==> src/rtl/sad_search_engine.sv <==
// Block-matching SAD search: a 3-stage lane-parallel pipeline accumulates per-candidate SADs and tracks the minimum.
// Optional early termination of losing candidates is enabled by defining SAD_EARLY_TERM_EN.
module sad_search_engine #(
  parameter int PIXEL_W = 8,
  parameter int LANES   = 4,
  parameter int ACC_W   = 20,
  parameter int COORD_W = 8
) (
  input  logic                       Clk,
  input  logic                       Reset,
  input  logic                       start,
  input  logic [COORD_W-1:0]         num_cand,
  input  logic [COORD_W-1:0]         block_len,
  input  logic [COORD_W-1:0]         search_w,
  input  logic                       in_valid,
  output logic                       in_ready,
  input  logic [LANES*PIXEL_W-1:0]   frame_px,
  input  logic [LANES*PIXEL_W-1:0]   tmpl_px,
  output logic                       busy,
  output logic                       done,
  output logic                       found,
  output logic [ACC_W-1:0]           min_sad,
  output logic [COORD_W-1:0]         min_x,
  output logic [COORD_W-1:0]         min_y,
  output logic [COORD_W-1:0]         early_term_cnt
);

  localparam int SUM_W = PIXEL_W + $clog2(LANES + 1);
  localparam int EXT_W = ((ACC_W > SUM_W) ? ACC_W : SUM_W) + 1;
  localparam logic [ACC_W-1:0] ACC_MAX = '1;

  typedef enum logic [1:0] {IDLE, RUN, DRAIN, DONE} state_t;

  state_t               state;
  logic [COORD_W-1:0]   nc_r, bl_r, sw_r;
  logic [COORD_W-1:0]   beat_cnt, cand_cnt, cur_x, cur_y;
  logic [1:0]           drain_cnt;
  logic                 done_r;

  logic [PIXEL_W-1:0]   p1_diff [LANES];
  logic                 p1_valid, p1_first, p1_last;
  logic [COORD_W-1:0]   p1_x, p1_y;

  logic [SUM_W-1:0]     p2_sum;
  logic                 p2_valid, p2_first, p2_last;
  logic [COORD_W-1:0]   p2_x, p2_y;

  logic [ACC_W-1:0]     acc;
  logic [ACC_W-1:0]     min_sad_r;
  logic [COORD_W-1:0]   min_x_r, min_y_r;
  logic                 found_r;

  logic                 accept, start_acc, last_beat, last_cand;
  logic [PIXEL_W-1:0]   diff_c [LANES];
  logic [SUM_W-1:0]     lane_sum;
  logic [ACC_W-1:0]     acc_base, sat_sum;
  logic [EXT_W-1:0]     ext_sum;
  logic                 skip, commit;

  assign accept    = in_valid && (state == RUN);
  assign start_acc = start && (state == IDLE);
  assign last_beat = (beat_cnt == bl_r - COORD_W'(1));
  assign last_cand = (cand_cnt == nc_r - COORD_W'(1));

  assign in_ready = (state == RUN);
  assign busy     = (state != IDLE);
  assign done     = done_r;
  assign found    = found_r;
  assign min_sad  = min_sad_r;
  assign min_x    = min_x_r;
  assign min_y    = min_y_r;

  always_comb begin
    for (int unsigned i = 0; i < LANES; i++) begin
      diff_c[i] = '0;
      if (frame_px[i*PIXEL_W +: PIXEL_W] >= tmpl_px[i*PIXEL_W +: PIXEL_W])
        diff_c[i] = frame_px[i*PIXEL_W +: PIXEL_W] - tmpl_px[i*PIXEL_W +: PIXEL_W];
      else
        diff_c[i] = tmpl_px[i*PIXEL_W +: PIXEL_W] - frame_px[i*PIXEL_W +: PIXEL_W];
    end
  end

  always_comb begin
    lane_sum = '0;
    for (int unsigned i = 0; i < LANES; i++)
      lane_sum = lane_sum + SUM_W'(p1_diff[i]);
  end

  // Saturating accumulate; the first beat of a candidate restarts from zero.
  always_comb begin
    acc_base = p2_first ? '0 : acc;
    ext_sum  = EXT_W'(acc_base) + EXT_W'(p2_sum);
    sat_sum  = (ext_sum > EXT_W'(ACC_MAX)) ? ACC_MAX : ext_sum[ACC_W-1:0];
  end

`ifdef SAD_EARLY_TERM_EN
  logic                 term_r, term_prior, new_term;
  logic [COORD_W-1:0]   et_cnt_r;

  // A candidate already known to lose skips its remaining beats and never commits.
  always_comb begin
    term_prior = !p2_first && term_r;
    new_term   = !term_prior && found_r && !p2_last && (sat_sum >= min_sad_r);
    skip       = term_prior;
    commit     = p2_last && !term_prior && (sat_sum < min_sad_r);
  end

  always_ff @(posedge Clk) begin
    if (Reset) begin
      term_r   <= 1'b0;
      et_cnt_r <= '0;
    end else if (start_acc) begin
      term_r   <= 1'b0;
      et_cnt_r <= '0;
    end else if (p2_valid) begin
      term_r <= term_prior || new_term;
      if (new_term)
        et_cnt_r <= et_cnt_r + COORD_W'(1);
    end
  end

  assign early_term_cnt = et_cnt_r;
`else
  always_comb begin
    skip   = 1'b0;
    commit = p2_last && (sat_sum < min_sad_r);
  end

  assign early_term_cnt = '0;
`endif

  always_ff @(posedge Clk) begin
    if (Reset) begin
      state     <= IDLE;
      nc_r      <= '0;
      bl_r      <= '0;
      sw_r      <= '0;
      beat_cnt  <= '0;
      cand_cnt  <= '0;
      cur_x     <= '0;
      cur_y     <= '0;
      drain_cnt <= '0;
      done_r    <= 1'b0;
      for (int unsigned i = 0; i < LANES; i++)
        p1_diff[i] <= '0;
      p1_valid  <= 1'b0;
      p1_first  <= 1'b0;
      p1_last   <= 1'b0;
      p1_x      <= '0;
      p1_y      <= '0;
      p2_sum    <= '0;
      p2_valid  <= 1'b0;
      p2_first  <= 1'b0;
      p2_last   <= 1'b0;
      p2_x      <= '0;
      p2_y      <= '0;
      acc       <= '0;
      min_sad_r <= '1;
      min_x_r   <= '0;
      min_y_r   <= '0;
      found_r   <= 1'b0;
    end else begin
      done_r <= 1'b0;

      p1_valid <= accept;
      if (accept) begin
        p1_diff  <= diff_c;
        p1_first <= (beat_cnt == '0);
        p1_last  <= last_beat;
        p1_x     <= cur_x;
        p1_y     <= cur_y;
      end

      p2_valid <= p1_valid;
      if (p1_valid) begin
        p2_sum   <= lane_sum;
        p2_first <= p1_first;
        p2_last  <= p1_last;
        p2_x     <= p1_x;
        p2_y     <= p1_y;
      end

      if (p2_valid) begin
        if (!skip)
          acc <= sat_sum;
        if (commit) begin
          min_sad_r <= sat_sum;
          min_x_r   <= p2_x;
          min_y_r   <= p2_y;
        end
        if (p2_last)
          found_r <= 1'b1;
      end

      case (state)
        IDLE: begin
          if (start) begin
            nc_r      <= num_cand;
            bl_r      <= (block_len == '0) ? COORD_W'(1) : block_len;
            sw_r      <= search_w;
            beat_cnt  <= '0;
            cand_cnt  <= '0;
            cur_x     <= '0;
            cur_y     <= '0;
            drain_cnt <= '0;
            min_sad_r <= '1;
            min_x_r   <= '0;
            min_y_r   <= '0;
            found_r   <= 1'b0;
            state     <= (num_cand == '0) ? DRAIN : RUN;
          end
        end
        RUN: begin
          if (accept) begin
            if (last_beat) begin
              beat_cnt <= '0;
              cand_cnt <= cand_cnt + COORD_W'(1);
              if (sw_r != '0 && cur_x == sw_r - COORD_W'(1)) begin
                cur_x <= '0;
                cur_y <= cur_y + COORD_W'(1);
              end else begin
                cur_x <= cur_x + COORD_W'(1);
              end
              if (last_cand) begin
                drain_cnt <= '0;
                state     <= DRAIN;
              end
            end else begin
              beat_cnt <= beat_cnt + COORD_W'(1);
            end
          end
        end
        DRAIN: begin
          if (drain_cnt == 2'd2) begin
            state  <= DONE;
            done_r <= 1'b1;
          end else begin
            drain_cnt <= drain_cnt + 2'd1;
          end
        end
        DONE: state <= IDLE;
        default: state <= IDLE;
      endcase
    end
  end

endmodule

==> config.mk <==
export PLATFORM = asap7
export DESIGN_NAME = sad_search_engine
export DESIGN_NICKNAME = d
export VERILOG_FILES = /design/src/rtl/sad_search_engine.sv
export SDC_FILE = /design/constraint.sdc
export NUM_CORES = 1
export LEC_CHECK = 0
export ABC_AREA = 1
export ABC_CLOCK_PERIOD_IN_PS = 1160
export BUFFER_PORTS_ARGS = -buffer_cell BUFx2_ASAP7_75t_R
export CORE_MARGIN = 1
export CORE_UTILIZATION = 40
export CORNER = BC
export CTS_CLUSTER_SIZE = 30
export DETAILED_ROUTE_END_ITERATION = 10
export PLACE_DENSITY = 0.66
export SYNTH_ARGS = -nofsm -noshare
export SYNTH_HDL_FRONTEND = slang
export SYNTH_SLANG_ARGS = --single-unit
==> constraint.sdc <==
# times in ps, capacitances in fF
create_clock -name Clk -period 1160 [get_ports Clk]
set_input_delay 0 -clock Clk [delete_from_list [all_inputs] [get_ports Clk]]
set_output_delay 0 -clock Clk [all_outputs]
set_load 10 [all_outputs]
==> reports/metrics.yaml, run 1 <==
number_of_global_route_vias_before_repair: 14862
ys_ff_latch: 198
cp.required_ps: 1220
fmax_ghz: 1.60
via_per_inst: 6.57
cts_made_buffers: 17
max_fanout_on_critical_path: 27
syn_avg_cell_area_um2: 0.113
synth_top_cell_area_share_pct: 27.6
setup_tns_ps: 0
worst_skew_pair.late_latency_ps: 66
detail_route_antenna_nets: 0
startpoint_type: "flop"
finClkSkew_ps: 12.8
hold_viol_final: 0
syn-cell-area_um2: 209
layout_nets: 2284
tritoncts: "built"
yosys-top-cells-count: "379 x INVx1, 198 x DFFHQNx1, 189 x NOR2x1"
arrival_ps: 685
power.total_uw: 856
synth_flop_cell: "DFFHQNx1"
cts_htree_levels: 4
finalCriticalPeriod_ps: 625
clk_transition_reported_paths_ps: 13
status: "completed"
dr_total_vias: 15440
power_density_nw_per_um2: 3500
final_layout_size_suffix_gt1_share_pct: 34.7
antenna-diode-count: 0
max-clock-path-buffers: 2
cts.sink_count: 198
ys_async_sr_fraction_pct: 0
die_w_um: 24.9
routedWlPerCell_um: 1.81
hp-class: "in -> reg"
core_area_um2: 517
gp_congestion: 0.553
wl_m3_um: 2150
cell_type_with_the_highest_aggregate_area_in_the_netlist: "DFFHQNx1"
layout_worst_path_cycle_share_pct: 53.8
grt_setup_unrepaired: "false"
drt-total-wl_um: 4250
fp.dieArea_um2: 618
synth_instances: 1843
post_cts.repair.setup_buffers: 0
place.detailed.instances: 2084
placed_area_um2: 219
synth.yosys.seq_area_share_pct: 27.6
worstSetupEndpointType: "flop"
cap_violations: 0
static-leakage-power_nw: 159
vdd_ir_drop_max_v: 0.00153
drv_slew: 0
numPortBuffers: 131
finish.utilization_pct: 47.3
synth_warnings: 1
worst_slew_margin_rel_pct: 24.4
final_area_um2: 244
setup_violations: 0
die_y_um: 24.9
placement_rows: 84
initialDrtViolationCount: 267
floorplan.initialDensity_pct: 40.5
dr_wl_m4_um: 236
synth_area_leaders: "DFFHQNx1 28%, OA21x2 8.0%, INVx1 7.9%, NOR2x1 7.9%, NAND2x1 7.8%"
first_pass_grt_wire_length_um: 6970
wl_m2_um: 1710
drtPass1Iterations: 4
area_overhead_of_the_layout_relative_to_synthesis_pct: 16.9
post-route-drc-count: 0
critPathKind: "reg -> reg"
pin_count_of_the_biggest_net_entering_global_routing: 86
worst-slew-pin-transition_ps: 242
final.fill_count: 2641
cts_root_buf: "BUFx8"
overflow: 0
design.portCount: 140
synth_cell_type_count: 41
post_layout_nonfiller_instances: 2350
synth.most_common_cell: "INVx1"
hpwl_dp_um: 3160
grt_use_total_pct: 8.59
## metrics by stage
stage,hold slack [ps],setup WS [ps]
4_1_cts,0.292,542
6_report,2.66,535
5_1_grt,3.37,510
3_3_place_gp,17.1,549
3_5_place_dp,17.1,534
2_1_floorplan,5.57,742
## report_power, final
part           internal (mW)  total [mW]  leakage [nW]  switching [mW]
registers              0.282       0.296          31.6          0.0142
logic                  0.126       0.254           119           0.128
clock network          0.188       0.306          8.17           0.119
total                  0.595       0.856           159           0.261
## per-layer routing
| layer | GRT usage (%) | share of wire (%) | vias to the layer above |
|---|---|---|---|
| M2 | 19.0 | 40 | 8304 |
| M7 | 0 | 0 | - |
| M1 | - | - | 6441 |
| M3 | 18.1 | 51 | 567 |
| M5 | 2.21 | 3.3 | 0 |
| M4 | 2.30 | 5.6 | 128 |
| M6 | 0 | 0 | 0 |
## cells by family (layout without fill, tap and decap cells)
family,Yosys count,count (layout),synth area share (%)
fa+ha+maj,26,26,2.43
simple gates,558,558,25.3
buf+inv,448,780,10.5
compound gates,520,520,27.1
other cells,1,8,0.0209
xor+xnor,92,92,7.05
flops,198,198,27.6
## cells in the final DEF, fill, tap and decap left out, types with 2 or more instances in the layout
cell,instances
INVx1,378
BUFx2,365
DFFHQNx1,198
NOR2x1,189
NAND2x1,187
OA21x2,163
AOI21x1,109
OAI21x1,92
AO21x1,89
XOR2x2,76
AND2x2,64
AND3x1,36
FAx1,23
AO22x1,22
NOR3x1,20
NAND3x1,20
XNOR2x2,16
OA211x2,16
AO32x1,16
BUFx16f,16
OR4x1,13
AO221x1,9
TIELOx1,8
OR2x2,7
OR5x1,6
INVx5,5
NOR2x2,4
INVx2,3
MAJx2,3
AND4x1,3
BUFx24,3
NAND2x2,2
OR3x1,2
AND5x1,2
AOI221x1,2
BUFx12,2
## worst paths after layout
path	slack [ps]	depth (start not counted)	to	from
hold / removal	3	8	p1_diff[0]	frame_px[24]
hold reg to reg	34	3	min_y[7]	p2_y[7]
setup reg to reg	535	18	min_sad[5]	p2_first
setup / recovery	535	18	min_sad[5]	p2_first
## sequential cells by signal, indices dropped and copies added, names as in the netlist, 2 cells and up
name / cells
acc: 20
beat_cnt: 8
bl_r: 8
cand_cnt: 8
cur_x: 8
cur_y: 8
drain_cnt: 2
min_sad: 20
min_x: 8
min_y: 8
nc_r: 8
p1_diff: 32
p1_x: 8
p1_y: 8
p2_sum: 10
p2_x: 8
p2_y: 8
state: 2
sw_r: 8
## cell type report
cell class                 instances  area, um^2  share of cell area, %
inverter                         382        16.8                   6.86
sequential                       198        57.7                   23.6
tie                                8       0.350                  0.143
timing repair buffer             366        26.7                   10.9
clock inverter                     9        1.44                  0.590
multi-input combinational       1196         129                   52.9
tap                              168        4.90                   2.00
clock buffer                      23        7.20                   2.95
## worst max-delay path: stages (launching register included)
cell	delay [ps]
DFFHQNx1	102
INVx3	76
NOR3x1	33
FAx1	38
NOR3x1	26
AOI21x1	23
NOR3x1	21
NOR2x2	39
OAI21x1	26
XOR2x2	34
INVx1	8
NOR2x1	10
AOI21x1	8
NAND2x1	18
NOR2x1	16
NOR2x2	29
NOR2x2	52
NAND2x1	26
NAND2x1	8
## what timing repair did
| action | 4_1_cts | 5_1_grt |
|---|---|---|
| hold buffers | 234 | 0 |
| resized for setup | 0 | 0 |
| endpoints found under the hold margin | 67 | 0 |
No activity file was read; power rests on OpenSTA's default activity.
==> run 2: changes to the inputs <==
ABC_AREA = 0   (was 1)
ABC_CLOCK_PERIOD_IN_PS = 550   (was 1160)
PLACE_DENSITY = 0.68   (was 0.66)
clock period = 550 ps   (was 1160 ps; I/O delays follow)
==> reports/metrics.yaml, run 2 <==
synth_warnings: 1
timing.hold.worst_path_depth: 5
finalCriticalPeriod_ps: 500
post_cts_resized: 0
antenna-diode-count: 0
synth.yosys.seq_area_share_pct: 28.7
arrival_ps: 552
max-clock-path-buffers: 2
final_common_cell: "BUFx2"
synth_cell_type_count: 47
crit_slowest_cell: "DFFHQNx1"
cap_violations: 0
worstHoldStart: "frame_px[27]"
first_pass_grt_wire_length_um: 6660
cell_type_with_the_highest_aggregate_area_in_the_netlist: "DFFHQNx1"
synth.most_common_cell: "INVx1"
routedWlPerCell_um: 1.92
numPortBuffers: 131
r2r.worst_path.cells: 18
overflow: 0
via_per_inst: 6.97
critical_path.startpoint: "p2_sum[0]"
tritoncts: "built"
status: "completed"
worst-slew-pin-transition_ps: 228
hold_viol_final: 0
critPathKind: "reg -> reg"
synth_instances: 1687
setup_tns_ps: 0
grt_setup_unrepaired: "false"
design.portCount: 140
setup.reg_to_reg.worst_slack_ps: 50
worst_slew_margin_rel_pct: 28.7
timing.hold.ws_ps: 1.29
vdd_ir_drop_max_v: 0.00295
fmax_ghz: 2.00
cts.sink_count: 198
cp_num_buf_inv: 3
grt_use_total_pct: 8.49
drtPass1Iterations: 4
cp.required_ps: 602
worstSetupEndpointType: "flop"
max_flop_register: "p1_diff"
setup_violations: 0
hold_end: "p1_diff[3]"
static-leakage-power_nw: 161
drt-total-wl_um: 4140
worst_skew_pair.late_latency_ps: 67
finClkSkew_ps: 12.3
clk_transition_reported_paths_ps: 16
final_layout_size_suffix_gt1_share_pct: 45.0
regToRegStartpoint: "p2_sum[0]"
max_fanout_on_critical_path: 47
worstReg2RegEnd: "min_y[6]"
synth_area_leaders: "DFFHQNx1 29%, OA211x2 7.8%, NAND2x1 6.9%, INVx1 5.8%, XNOR2x2 5.3%"
drv_slew: 0
die_w_um: 24.4
yosys-top-cells-count: "266 x INVx1, 198 x DFFHQNx1, 158 x NAND2x1"
gp_congestion: 0.555
synth_top_cell_area_share_pct: 28.7
mostFrequentLayoutCells: "353 x BUFx2, 265 x INVx1, 198 x DFFHQNx1"
layout_nets: 2094
hpwl_dp_um: 3050
cts_root_buf: "BUFx8"
startpoint_type: "flop"
ys_async_sr_fraction_pct: 0
path_common_cell: "AND3x1"
ys_ff_latch: 198
core_area_um2: 495
detail_route_antenna_nets: 0
die_y_um: 24.4
post-route-drc-count: 0
layout_worst_path_cycle_share_pct: 90.9
area_overhead_of_the_layout_relative_to_synthesis_pct: 16.5
syn-cell-area_um2: 201
number_of_flip_flops_under_the_largest_register_name: 32
syn_avg_cell_area_um2: 0.119
pin_count_of_the_biggest_net_entering_global_routing: 121
worstPathCellList: "INVx1 > AND3x1 > FAx1 > AOI221x1 > AND2x2 > OA33x2 > OR3x2 > AND3x1 > BUFx3 > OR2x2 > OA22x2 > AND4x1 > AO32x1 > AO211x2 > AO21x2 > BUFx6f > NAND2x1 > OA211x2"
power_density_nw_per_um2: 7040
number_of_global_route_vias_before_repair: 14196
cts_htree_levels: 4
floorplan.initialDensity_pct: 40.6
cts_made_buffers: 17
kind_of_cell_adding_the_most_delay_to_the_critical_path: "compound AO/OA/AOI/OAI gates"
fp.dieArea_um2: 596
synth_flop_cell: "DFFHQNx1"
dr_total_vias: 15024
placement_rows: 82
hp-class: "in -> reg"
initialDrtViolationCount: 358
slowest_delay_ps: 48
[run 2: cell count changes in the layout (fill, tap and decap cells not counted), sizes merged, moves of 78 or more]
cell / delta
AOI21: -88
INV: -116
NOR2: -132
OA21: -113
OA211: +118
OR3: +78
[run 2: final cells by class]
cell class / instances / area (um^2)
fill: 2437 / 261
multi-input combinational: 1124 / 123
sequential: 198 / 57.7
timing repair buffer: 363 / 26.8
inverter: 267 / 11.7
clock buffer: 18 / 5.74
tap: 164 / 4.78
clock inverter: 14 / 3.60
tie: 8 / 0.350
[run 2: cells by family after synthesis]
| group | share of synthesized area (%) |
|---|---|
| flops | 28.7 |
| compound gates | 24.0 |
| simple gates | 24.7 |
| xor+xnor | 7.58 |
| fa+ha+maj | 5.21 |
| buf+inv | 9.85 |
| other cells | 0.0218 |
[run 2: what timing repair did]
action	in CTS	in global routing
endpoints found under the hold margin	69	1
setup buffers	0	0
hold buffers	221	1
[run 2: worst max-delay path by stage]
stage / endpoint / cells after the start
after global placement: min_sad[14] / 18
after global routing: min_y[6] / 18
final: min_y[6] / 18
after floorplan: min_x[5] / 21
after detailed placement: min_sad[14] / 18
after CTS: min_sad[2] / 18
[run 2: power breakdown]
part           total [mW]  internal, mW  switching [mW]
clock network       0.615         0.334           0.281
logic               0.426         0.232           0.194
registers           0.609         0.581          0.0276
[run 2: worst reg2reg max path: cells and delay by family (launching register included)]
kind | cells | stage delay [ps]
flip-flops | 1 | 48
AND/OR/NAND/NOR | 7 | 181
adder cells (fa/ha/maj) | 1 | 36
AO/OA/AOI/OAI | 7 | 166
buffers and inverters | 3 | 58
[run 2: metal layers]
layer	share of wire [%]	wire (um)	global-route usage [%]	vias up
M2	40	1660	19.0	8157
M7	0	0	0	-
M1	-	-	-	6200
M6	0	0	0	0
M3	51	2100	18.1	583
M5	2.2	93	1.85	0
M4	6.7	278	2.07	84
[run 2: per-stage QoR]
stage | instances | worst slack (ps) | area (um^2) | utilization (%) | total power [mW]
final | 2156 | 49.9 | 234 | 47.3 | 1.65
after detailed placement | 1902 | 59.3 | 209 | 42.2 | 1.00
after floorplan | 1694 | 23.4 | 201 | - | 0.958
after global placement | 1902 | 65.7 | 209 | 42.2 | 1.00
after global routing | 2156 | 39.6 | 234 | 47.3 | 1.69
after CTS | 2155 | 59.6 | 234 | 47.3 | 1.66
==> run 3: changes to the inputs <==
CELL_PAD_IN_SITES_DETAIL_PLACEMENT = 1   (was not set)
CELL_PAD_IN_SITES_GLOBAL_PLACEMENT = 2   (was not set)
CORE_UTILIZATION = 35   (was 40)
PLACE_DENSITY = 0.85   (was 0.68)
==> reports/metrics.yaml, run 3 (synthesis gave the netlist of run 2 again) <==
initialDrtViolationCount: 335
hpwl_dp_um: 3340
cp.required_ps: 606
critPathKind: "reg -> reg"
number_of_global_route_vias_before_repair: 14886
worst_skew_pair.late_latency_ps: 69
gp_congestion: 0.535
internal_power_mw: 1.19
post_layout_nonfiller_instances: 2147
fmax_ghz: 1.91
cts_made_buffers: 17
status: "complete, but fails checks"
max_flop_register: "p1_diff"
post_cts.repair.setup_buffers: 0
dr_wl_m4_um: 245
post-route-drc-count: 0
die_w_um: 26.0
numPortBuffers: 131
max-clock-path-buffers: 2
finClkSkew_ps: 13.0
sw_frac_of_total_pct: 29.5
cap_violations: 0
die_y_um: 26.0
first_pass_grt_wire_length_um: 7320
grt_use_total_pct: 8.26
tritoncts: "built"
cts_root_buf: "BUFx8"
worstHoldStart: "tmpl_px[31]"
area_overhead_of_the_layout_relative_to_synthesis_pct: 16.0
finish.utilization_pct: 41.0
detail_route_antenna_nets: 0
grt_setup_unrepaired: "false"
final_area_um2: 233
via_per_inst: 7.03
static-leakage-power_nw: 161
wl_m2_um: 1920
drt-total-wl_um: 4540
hold_viol_final: 2
clk_transition_reported_paths_ps: 13
mostFrequentLayoutCells: "334 x BUFx2, 265 x INVx1, 198 x DFFHQNx1"
worst-slew-pin-transition_ps: 242
arrival_ps: 580
power_density_nw_per_um2: 7210
r2r.worst_path.cells: 18
number_of_flip_flops_under_the_largest_register_name: 32
dr_total_vias: 15096
regToRegStartpoint: "p2_sum[0]"
fp.dieArea_um2: 674
hp-class: "in -> reg"
timing.hold.ws_ps: -0.302
final.fill_count: 3615
pin_count_of_the_biggest_net_entering_global_routing: 68
p_comb_share_pct: 25.2
post_cts_resized: 0
final_layout_size_suffix_gt1_share_pct: 44.4
cts.sink_count: 198
max_fanout_on_critical_path: 40
worstSetupEndpointType: "flop"
vdd_ir_drop_max_v: 0.00414
wl_m3_um: 2300
antenna-diode-count: 0
placed_area_um2: 209
place.detailed.instances: 1912
layout_nets: 2073
violations: "hold timing"
design.portCount: 140
layout_worst_path_cycle_share_pct: 95.3
p_switching_uw: 496
setup_tns_ps: 0
final_common_cell: "BUFx2"
drv_slew: 0
power.total_mw: 1.68
detailedPlace.worstSlack_ps: 33.1
cts_htree_levels: 4
startpoint_type: "flop"
placement_rows: 88
setup_slack_ps: 25.8
overflow: 0
core_area_um2: 568
critical_path.startpoint: "p2_sum[0]"
worst_slew_margin_rel_pct: 24.3
drtPass1Iterations: 3
timing.hold.worst_path_depth: 7
routedWlPerCell_um: 2.12
p_clk_share_pct: 38.6
setup_violations: 0
floorplan.initialDensity_pct: 35.4
finalCriticalPeriod_ps: 524
power.sequential.fraction_pct: 36.2
[run 3: layer usage]
metal	vias up	global-route usage [%]	share of wire, %
M1	6157	-	-
M2	8375	18.8	42
M3	477	17.4	51
M4	83	2.35	5.4
M5	2	1.41	1.7
M6	2	0	0
M7	-	0	0
[run 3: path summary, 6_finish.rpt]
path | endpoint | slack (ps)
max | min_sad[7] | 26
min | p1_diff[7] | -0.3
max reg2reg | min_sad[7] | 26
min reg2reg | p1_last | 36
[run 3: critical path, cell delays in order, from the launching register on]
cell	delay (ps)
DFFHQNx1	49
INVx1	10
AND3x1	19
FAx1	37
AOI221x1	30
AND2x2	22
OA33x2	36
OR3x2	34
AND3x1	37
BUFx3	35
OR2x2	25
OA22x2	19
AND4x1	12
AO32x1	23
AO211x2	18
AO21x2	19
BUFx6f	23
OR3x1	28
AO21x1	16
[run 3: final cells by class]
class                      count  area, um^2  area share, %
tap                          176        5.13           2.20
multi-input combinational   1124         123           52.9
tie                            8       0.350          0.150
timing repair buffer         342        25.2           10.8
sequential                   198        57.7           24.8
clock inverter                12        3.03           1.30
clock buffer                  20        6.62           2.84
inverter                     267        11.7           5.02
[run 3: what timing repair did]
item,4_1_cts,5_1_grt
setup endpoints to repair,0,0
hold buffers,188,15
hold endpoints to repair,70,13
[run 3: power by group through the flow]
stage	clock [mW]	sequential, mW	combinational (mW)
6_report	0.649	0.609	0.424
2_1_floorplan	0	0.617	0.342
5_1_grt	0.677	0.611	0.445
4_1_cts	0.655	0.610	0.421
3_3_place_gp	0	0.626	0.378
3_5_place_dp	0	0.627	0.382
